`src/rtl/grid_mover_if.sv`:
```
// Player-motion handshake between the game top level (master) and grid_mover (slave).
// Carries step requests in and position/outcome status back out.
interface grid_mover_if #(
    parameter int POS_W = 9
);
    logic             step;
    logic [1:0]       dir_in;
    logic [POS_W-1:0] pos_x;
    logic [POS_W-1:0] pos_y;
    logic [1:0]       dir;
    logic             busy;
    logic             done;
    logic             blocked;
    logic             moving;

    modport master (
        output step, dir_in,
        input  pos_x, pos_y, dir, busy, done, blocked, moving
    );

    modport slave (
        input  step, dir_in,
        output pos_x, pos_y, dir, busy, done, blocked, moving
    );
endinterface

```
`src/rtl/grid_mover.sv`:
```
// Pixel-stepping player motion on a walled cell grid; turns only at cell alignment.
// Optional macro GRID_MOVER_REVERSE_EN allows an immediate U-turn while between cells.
module grid_mover #(
    parameter int GRID_W    = 10,
    parameter int GRID_H    = 15,
    parameter int CELL_LOG2 = 5,
    parameter int POS_W     = 9,
    parameter int START_X   = 0,
    parameter int START_Y   = 0
) (
    input  logic                          clk,
    input  logic                          rst,
    input  logic [(GRID_H+1)*GRID_W-1:0]  h_walls,
    input  logic [GRID_H*(GRID_W+1)-1:0]  v_walls,
    grid_mover_if.slave                   bus
);

    // state  | meaning
    // IDLE   | waiting for a step request
    // LOOKUP | sampling the wall edge and bounds for the latched direction
    // DECIDE | refuse (done+blocked) or commit the pixel move
    // MOVE   | position already updated, done pulse is showing
    typedef enum logic [1:0] {IDLE, LOOKUP, DECIDE, MOVE} state_t;

    localparam int CW  = POS_W - CELL_LOG2;
    localparam int HN  = (GRID_H + 1) * GRID_W;
    localparam int VN  = GRID_H * (GRID_W + 1);
    localparam int HIW = $clog2(HN);
    localparam int VIW = $clog2(VN);
    localparam logic [POS_W-1:0] RST_X = POS_W'(START_X << CELL_LOG2);
    localparam logic [POS_W-1:0] RST_Y = POS_W'(START_Y << CELL_LOG2);

    state_t           state, state_n;
    logic [POS_W-1:0] pos_x, pos_y, pos_x_n, pos_y_n;
    logic [1:0]       dir_r, dir_n, move_dir;
    logic             wall_hit, wall_hit_n, oob, oob_n;
    logic             done_r, done_n, blocked_r, blocked_n, moving_r, moving_n;
    logic             do_move, aligned, rev;
    logic [CW-1:0]    cx, cy;
    logic [HIW-1:0]   h_idx;
    logic [VIW-1:0]   v_idx;

    assign cx      = pos_x[POS_W-1:CELL_LOG2];
    assign cy      = pos_y[POS_W-1:CELL_LOG2];
    assign aligned = (pos_x[CELL_LOG2-1:0] == '0) && (pos_y[CELL_LOG2-1:0] == '0);

`ifdef GRID_MOVER_REVERSE_EN
    assign rev = (bus.dir_in == (dir_r ^ 2'd2));
`else
    assign rev = 1'b0;
`endif

    // The position register is written on the edge that enters MOVE, so the
    // new pixel and the done pulse appear together in the MOVE cycle.
    always_comb begin
        state_n    = state;
        pos_x_n    = pos_x;
        pos_y_n    = pos_y;
        dir_n      = dir_r;
        wall_hit_n = wall_hit;
        oob_n      = oob;
        done_n     = 1'b0;
        blocked_n  = 1'b0;
        moving_n   = moving_r;
        do_move    = 1'b0;
        move_dir   = dir_r;
        h_idx      = '0;
        v_idx      = '0;

        case (state)
            IDLE: begin
                if (bus.step) begin
                    if (aligned) begin
                        dir_n   = bus.dir_in;
                        state_n = LOOKUP;
                    end else begin
                        if (rev) begin
                            dir_n    = bus.dir_in;
                            move_dir = bus.dir_in;
                        end
                        do_move  = 1'b1;
                        done_n   = 1'b1;
                        moving_n = 1'b1;
                        state_n  = MOVE;
                    end
                end
            end
            LOOKUP: begin
                case (dir_r)
                    2'd0: begin
                        v_idx      = VIW'(int'(cy) * (GRID_W + 1) + int'(cx) + 1);
                        wall_hit_n = v_walls[v_idx];
                        oob_n      = (cx == CW'(GRID_W - 1));
                    end
                    2'd1: begin
                        h_idx      = HIW'((int'(cy) + 1) * GRID_W + int'(cx));
                        wall_hit_n = h_walls[h_idx];
                        oob_n      = (cy == CW'(GRID_H - 1));
                    end
                    2'd2: begin
                        v_idx      = VIW'(int'(cy) * (GRID_W + 1) + int'(cx));
                        wall_hit_n = v_walls[v_idx];
                        oob_n      = (cx == '0);
                    end
                    default: begin
                        h_idx      = HIW'(int'(cy) * GRID_W + int'(cx));
                        wall_hit_n = h_walls[h_idx];
                        oob_n      = (cy == '0);
                    end
                endcase
                state_n = DECIDE;
            end
            DECIDE: begin
                done_n = 1'b1;
                if (wall_hit || oob) begin
                    blocked_n = 1'b1;
                    moving_n  = 1'b0;
                    state_n   = IDLE;
                end else begin
                    do_move  = 1'b1;
                    moving_n = 1'b1;
                    state_n  = MOVE;
                end
            end
            default: begin
                state_n = IDLE;
            end
        endcase

        if (do_move) begin
            case (move_dir)
                2'd0:    pos_x_n = pos_x + POS_W'(1);
                2'd1:    pos_y_n = pos_y + POS_W'(1);
                2'd2:    pos_x_n = pos_x - POS_W'(1);
                default: pos_y_n = pos_y - POS_W'(1);
            endcase
        end
    end

    always_ff @(posedge clk) begin
        if (rst) begin
            state     <= IDLE;
            pos_x     <= RST_X;
            pos_y     <= RST_Y;
            dir_r     <= 2'd0;
            wall_hit  <= 1'b0;
            oob       <= 1'b0;
            done_r    <= 1'b0;
            blocked_r <= 1'b0;
            moving_r  <= 1'b0;
        end else begin
            state     <= state_n;
            pos_x     <= pos_x_n;
            pos_y     <= pos_y_n;
            dir_r     <= dir_n;
            wall_hit  <= wall_hit_n;
            oob       <= oob_n;
            done_r    <= done_n;
            blocked_r <= blocked_n;
            moving_r  <= moving_n;
        end
    end

    assign bus.pos_x   = pos_x;
    assign bus.pos_y   = pos_y;
    assign bus.dir     = dir_r;
    assign bus.busy    = (state != IDLE);
    assign bus.done    = done_r;
    assign bus.blocked = blocked_r;
    assign bus.moving  = moving_r;

endmodule

```
`src/flat_wrapper.sv`:
```
// flat-port wrapper written by rule: the top's interface ports become plain ports
module grid_mover_flat 
#(
    parameter int GRID_W    = 10,
    parameter int GRID_H    = 15,
    parameter int CELL_LOG2 = 5,
    parameter int POS_W     = 9,
    parameter int START_X   = 0,
    parameter int START_Y   = 0
)
  (clk, rst, h_walls, v_walls, bus_step, bus_dir_in, bus_pos_x, bus_pos_y, bus_dir, bus_busy, bus_done, bus_blocked, bus_moving);
  grid_mover_if #(.POS_W(POS_W)) bus_i ();
  input  logic clk;
  input  logic rst;
  input  logic [(GRID_H+1)*GRID_W-1:0] h_walls;
  input  logic [GRID_H*(GRID_W+1)-1:0] v_walls;
  input wire logic [$bits(bus_i.step)-1:0] bus_step;
  input wire logic [$bits(bus_i.dir_in)-1:0] bus_dir_in;
  output wire logic [$bits(bus_i.pos_x)-1:0] bus_pos_x;
  output wire logic [$bits(bus_i.pos_y)-1:0] bus_pos_y;
  output wire logic [$bits(bus_i.dir)-1:0] bus_dir;
  output wire logic [$bits(bus_i.busy)-1:0] bus_busy;
  output wire logic [$bits(bus_i.done)-1:0] bus_done;
  output wire logic [$bits(bus_i.blocked)-1:0] bus_blocked;
  output wire logic [$bits(bus_i.moving)-1:0] bus_moving;
  assign bus_i.step = bus_step;
  assign bus_i.dir_in = bus_dir_in;
  assign bus_pos_x = bus_i.pos_x;
  assign bus_pos_y = bus_i.pos_y;
  assign bus_dir = bus_i.dir;
  assign bus_busy = bus_i.busy;
  assign bus_done = bus_i.done;
  assign bus_blocked = bus_i.blocked;
  assign bus_moving = bus_i.moving;
  grid_mover #(.GRID_W(GRID_W), .GRID_H(GRID_H), .CELL_LOG2(CELL_LOG2), .POS_W(POS_W), .START_X(START_X), .START_Y(START_Y)) u_core (.clk(clk), .rst(rst), .h_walls(h_walls), .v_walls(v_walls), .bus(bus_i));
endmodule
```
`config.mk`:
```
export PLATFORM = ihp-sg13g2
export DESIGN_NAME = grid_mover_flat
export DESIGN_NICKNAME = d
export VERILOG_FILES = /design/src/rtl/grid_mover_if.sv /design/src/rtl/grid_mover.sv /design/src/flat_wrapper.sv
export SDC_FILE = /design/constraint.sdc
export NUM_CORES = 1
export LEC_CHECK = 0
export BUFFER_PORTS_ARGS = -buffer_cell sg13g2_buf_2
export CAP_MARGIN = 20
export CORE_UTILIZATION = 45
export CTS_BUF_LIST = sg13g2_buf_8
export CTS_CLUSTER_DIAMETER = 50
export CTS_CLUSTER_SIZE = 7
export DETAILED_ROUTE_END_ITERATION = 8
export PLACE_DENSITY = 0.76
export SLEW_MARGIN = 20
export SYNTH_ARGS = -nofsm -noshare
export SYNTH_HDL_FRONTEND = slang
export SYNTH_SLANG_ARGS = --single-unit
export TNS_END_PERCENT = 30
```
`constraint.sdc`:
```
create_clock -name clk -period 2.7 [get_ports clk]
set_input_delay 0.135 -clock clk [delete_from_list [all_inputs] [get_ports clk]]
set_output_delay 0.135 -clock clk [all_outputs]
set_load 0.02 [all_outputs]
```
==> results of run 1 <==
kinds of logic (layout without fill, tap and decap cells):
kind of cell           after synthesis  count (layout)
flip-flops                          27              27
other                                1              27
XOR/XNOR                            48              48
buffers and inverters              234             660
AND/OR/NAND/NOR                    574             574
AO/OA/AOI/OAI                      329             329
multiplexers                       306             306
Yosys cell counts, drive strengths merged:
cell	number
a21o	20
a21oi	104
a221oi	39
a22oi	43
and2	31
and3	6
and4	6
buf	198
dfrbpq	27
inv	36
mux2	196
mux4	110
nand2	129
nand2b	46
nand3	65
nand3b	16
nand4	21
nor2	147
nor2b	22
nor3	44
nor4	15
o21ai	123
or2	18
or3	5
or4	3
tiehi	1
xnor2	37
xor2	11
routing by layer:
layer,vias up,wire length [um]
Metal4,26,4240
Metal1,6574,-
Metal2,6384,30200
Metal5,-,358
Metal3,680,28900
worst paths after layout:
check	to	slack [ns]	depth (start not counted)
setup / recovery	u_core.wall_hit	0.12	16
hold / removal	u_core.oob	0.15	2
setup reg to reg	u_core.wall_hit	0.12	16
hold reg to reg	u_core.bus.moving	0.32	2
power groups by stage:
| stage | Sequential (uW) | Clock [uW] | Combinational [uW] |
|---|---|---|---|
| after global placement | 716 | 0 | 4350 |
| after global routing | 723 | 271 | 4860 |
| after detailed placement | 719 | 0 | 4430 |
| final | 712 | 252 | 4550 |
| after floorplan | 703 | 0 | 3370 |
| after CTS | 714 | 255 | 4450 |
state kept, by name, summed over array words and instances, names as in the netlist:
name	count
u_core.bus.blocked	1
u_core.bus.dir	2
u_core.wall_hit	1
u_core.bus.done	1
u_core.bus.pos_x	9
u_core.oob	1
u_core.bus.moving	1
u_core.bus.pos_y	9
u_core.state	2
area by class of cell:
cell class / instances / area [um2] / share of cell area, %
clock buffer: 5 / 118 / 0.492
clock inverter: 1 / 5.44 / 0.0227
inverter: 36 / 201 / 0.840
multi-input combinational: 1257 / 16800 / 70.0
sequential: 27 / 1320 / 5.52
tie: 27 / 196 / 0.817
timing repair buffer: 618 / 5340 / 22.3
metrics by stage:
step | setup TNS [ns] | hold slack (ns)
4_1_cts | 0 | 0.147
2_1_floorplan | 0 | 0.256
6_report | 0 | 0.154
3_3_place_gp | 0 | 0.303
3_5_place_dp | 0 | 0.308
5_1_grt | -0.0114 | 0.153
what timing repair did:
action | 4_1_cts | 5_1_grt
hold endpoints to repair | 0 | 0
setup buffers | 0 | 11
gates resized for setup | 0 | 9
endpoints found under the setup margin | 0 | 1
critical path, stage by stage, from the launching register on:
cell      delay (ns)
dfrbpq_1        0.28
buf_1           0.16
buf_1           0.17
or2_1           0.12
a21oi_1         0.07
a221oi_1        0.15
nand2_2         0.16
buf_1           0.15
a21oi_1         0.09
a221oi_1        0.05
o21ai_1         0.15
or4_1           0.18
nand4_1         0.23
a221oi_1        0.19
buf_1           0.13
o21ai_1         0.06
a21o_1          0.12
==> results.cfg, run 1 <==
[run_status]
outcome = complete, no violations

[job]
maxCapViolations = 0

[sta]
finClkSkew_ns = 0.00452
maxSlewHeadroom_pct = 82.0
drv_fanout = 0
fmax_mhz = 387
period_share_pct = 95.6
setup_ws_ns = 0.118
setup_viol = 0
layout_min_cycle_time_ns = 2.58
worst_pin_slew_ns = 0.451
finalHoldViolCount = 0
slew_viol_final = 0

[cts]
cts_sinks = 27
cts_max_level = 2
clk_latency_ns = 0.15
cts.path.max_buffers = 2
clk_pin_slew_ns = 0.04
cts_buffers = 5
cts_tree = done
cts_root_buf = buf_8
hold_buffers = 0

[route]
first_pass_iters = 5
wirelength_mm = 63.7
drtIter0Drc = 1088
postRouteAntennaNets = 0
vias = 13700
post_drt_wl_per_cell_um = 32.3
via_per_inst = 6.93
drcViolationCount = 0

[power_and_ir_drop]
p_comb_share_pct = 82.5
p_int_uw = 3010
sw_frac_of_total_pct = 45.4
vdd_drop_max_mv = 6.62
p_switching_uw = 2500
power_density_mw_per_mm2 = 230
p_clk_share_pct = 4.6
power_uw = 5520
leakagePower_uw = 1.38
pwr-share-seq_pct = 12.9

[final_layout]
instances_no_fill = 1971
final_area_mm2 = 0.0240
area_growth_pct = 18.0
layout_commonest_cell = buf_2
final_cell_mix = 388 x buf_2, 219 x buf_1, 196 x mux2_1, 141 x nor2_1, 125 x nand2_1
antennaDiodeCount = 0
drive_gt1_share_pct = 21.6
post-route-util_pct = 54.4
nets = 2302
nFillCells = 2598

[logic_synthesis]
synth_top_cell_area_share_pct = 20.6
syn_area_mm2 = 0.0203
synth-simple-area-share_pct = 24.5
ys_types = 40
synth_xor_area_share_pct = 3.43
synthMuxAreaShare_pct = 38.1
synth_cells = 1519
synthTopCellsByArea = mux4_1 21%, mux2_1 18%, dfrbpq_1 6.5%, o21ai_1 5.5%, nor2_1 5.1%
ys_ff_latch = 27
ys_seq_area_share_pct = 6.51
yosys_warnings = 1
synth_largest_area_cell = mux4_1
synth_compound_area_share_pct = 16.5
avgSynthCellArea_um2 = 13.4
synth_comb_area_leader = multiplexers

[placed_design]
place_area_mm2 = 0.0237
dpl.hpwl_mm = 55.4
port_buffers = 353
placedCellCount = 1954
pre_cts_slack_ns = 0.101
gp_congestion = 0.619

[grt]
grt_pass1_wl_mm = 93.6
grt_use_metal4_pct = 1.19
grt_max_degree = 9
antenna_found_initial = 0
metal3_usage_pct = 21.3
grt_pass1_vias = 13400
top_usage_layer = Metal2
use_metal2_pct = 30.3
groute.usage.overall_pct = 13.0
overflow = 0

[die]
placementRows = 55
core_area_mm2 = 0.0441
dieHeight_um = 247
die_area_mm2 = 0.0613
tapCellCount = 0
pin_count = 354
die_w_um = 247
start_util_pct = 46.1

[setup_path]
critPathCaptureType = flip-flop
crit_path_start = u_core.bus.pos_x[7]
arrival_ns = 2.61
crit_path_start_kind = flip-flop
crit_fanout = 8
required_ns = 2.73
critPathKind = reg -> reg
rr_startpoint = u_core.bus.pos_x[7]

[hold_path]
hold_start = rst
min_path_type = in -> reg
No activity file was read; power rests on OpenSTA's default activity.
==> inputs of run 2 (changes only) <==
Settings changed: REMOVE_ABC_BUFFERS from default to 1.
==> run 2 against run 1 <==
  * Sequential share of layout area barely moved
  * Clock skew fell by 0.0012 ns
  * Via count fell by 1.7%
  * Worst setup slack improved by 0.025 ns
  * Maximum frequency rose by 0.98%
  * Utilization fell by 0.35 points
  * Critical path type unchanged
  * Largest power group unchanged
  * Highest routed layer unchanged
==> results.cfg, run 2 (synthesized netlist as in run 1, its figures left out) <==
[setup_path]
crit_fanout = 8
rr_startpoint = u_core.bus.pos_y[5]
r2r_cells = 15
critPathKind = reg -> reg
arrival_ns = 2.59
critPathCaptureType = flip-flop
required_ns = 2.73
crit_path_start_kind = flip-flop
r2r_setup_slack_ns = 0.14
worstReg2RegEnd = u_core.wall_hit

[placed_design]
port_buffers = 353
dpl.hpwl_mm = 53.6
pre_cts_slack_ns = 0.0702
gp_congestion = 0.589

[sta]
slew_viol_final = 0
setup_ws_ns = 0.143
setup_viol = 0
fmax_mhz = 391
hold_slack_ns = 0.171
worst_pin_slew_ns = 0.431
period_share_pct = 94.7
drv_fanout = 0
finClkSkew_ns = 0.00333
finalHoldViolCount = 0
maxSlewHeadroom_pct = 82.8
layout_min_cycle_time_ns = 2.56
fin_tns_setup_ns = 0

[power_and_ir_drop]
leakagePower_uw = 1.40
power_density_mw_per_mm2 = 229
vdd_drop_max_mv = 6.63

[die]
die_area_mm2 = 0.0613
core_area_mm2 = 0.0441
pin_count = 354
dieHeight_um = 247
tapCellCount = 0
start_util_pct = 46.1
die_w_um = 247
placementRows = 55

[final_layout]
nets = 2283
layout_commonest_cell = buf_2
final_cell_mix = 393 x buf_2, 198 x buf_1, 196 x mux2_1, 141 x nor2_1, 125 x nand2_1
area_growth_pct = 17.2
largestRegisters = u_core.bus.pos_x: 9 flops, u_core.bus.pos_y: 9 flops
antennaDiodeCount = 0
drive_gt1_share_pct = 21.9

[grt]
overflow = 0
grt_pass1_vias = 13100
grt_max_degree = 9
grt_pass1_wl_mm = 92.3
groute.usage.overall_pct = 12.6
antenna_found_initial = 0

[cts]
cts_tree = done
cts_buffers = 5
clk_pin_slew_ns = 0.03
cts.path.max_buffers = 2
cts_max_level = 2
cts_root_buf = buf_8
cts_sinks = 27
clk_latency_ns = 0.15

[hold_path]
hold_start = rst
worst_hold_path.endpoint = u_core.bus.pos_y[4]
min_path_type = in -> reg
min_path_cells = 2

[route]
drtIter0Drc = 1178
postRouteAntennaNets = 0
first_pass_iters = 5
vias = 13400
via_per_inst = 6.88
wirelength_mm = 61.8
post_drt_wl_per_cell_um = 31.7
drcViolationCount = 0

[run_status]
outcome = complete, no violations

[job]
maxCapViolations = 0
## run 2: cell types whose count changed in the layout (fill, tap and decap cells not counted), sizes merged
cell	previous run	this run
buf	623	604
## run 2: routing by layer
metal   vias up  track usage [%]  routed length (um)
Metal1     6532                -                   -
Metal2     6252             32.0               31500
Metal3      637             19.7               27000
Metal4        9           0.0992                3280
Metal5        -                0                  48
## run 2: area by class of cell
type,count,area [um2]
Fill cell,2577,20300
Multi-Input combinational cell,1257,16800
Timing Repair Buffer,599,5170
Sequential cell,27,1320
Inverter,36,198
Tie cell,27,196
Clock buffer,5,118
Clock inverter,1,5.44
## run 2: worst max-delay path by stage
stage | cells after the start | startpoint | slack [ns] | end
after floorplan | 12 | u_core.bus.pos_x[5] | -4.44 | u_core.wall_hit
after global placement | 16 | u_core.bus.pos_y[5] | 0.14 | u_core.wall_hit
after detailed placement | 15 | u_core.bus.pos_y[5] | 0.07 | u_core.wall_hit
after CTS | 15 | u_core.bus.pos_y[5] | 0.06 | u_core.wall_hit
after global routing | 15 | u_core.bus.pos_y[5] | -0.04 | u_core.wall_hit
final | 15 | u_core.bus.pos_y[5] | 0.14 | u_core.wall_hit
## run 2: metrics by stage
step | total power (uW) | cells | utilization [%] | cell area (um2)
2_1_floorplan | 4310 | 1347 | - | 18500
6_report | 5440 | 1952 | 54.0 | 23800
4_1_cts | 5350 | 1940 | 53.7 | 23700
3_5_place_dp | 5100 | 1934 | 53.4 | 23600
3_3_place_gp | 5030 | 1934 | 53.4 | 23600
5_1_grt | 5790 | 1952 | 54.0 | 23800
## run 2: timing repair
action | CTS | global route
setup buffers | 0 | 12
gates resized for setup | 0 | 13
setup endpoints to repair | 0 | 1
hold buffers | 0 | 0
## run 2: power by group
group | switching (uW) | internal (uW)
clock network | 95.5 | 138
registers | 66.4 | 645
logic | 2270 | 2230
total | 2430 | 3010
## run 2: critical path, cell delays in order, from the launching register on
cell      delay, ns
dfrbpq_1       0.26
buf_1          0.17
nor2b_1        0.28
nand2_1        0.10
o21ai_1        0.14
buf_1          0.21
buf_1          0.21
a221oi_1       0.14
and2_1         0.11
a221oi_1       0.23
buf_1          0.13
o21ai_1        0.06
a21oi_1        0.08
a22oi_1        0.09
nor4_2         0.14
a21o_1         0.10
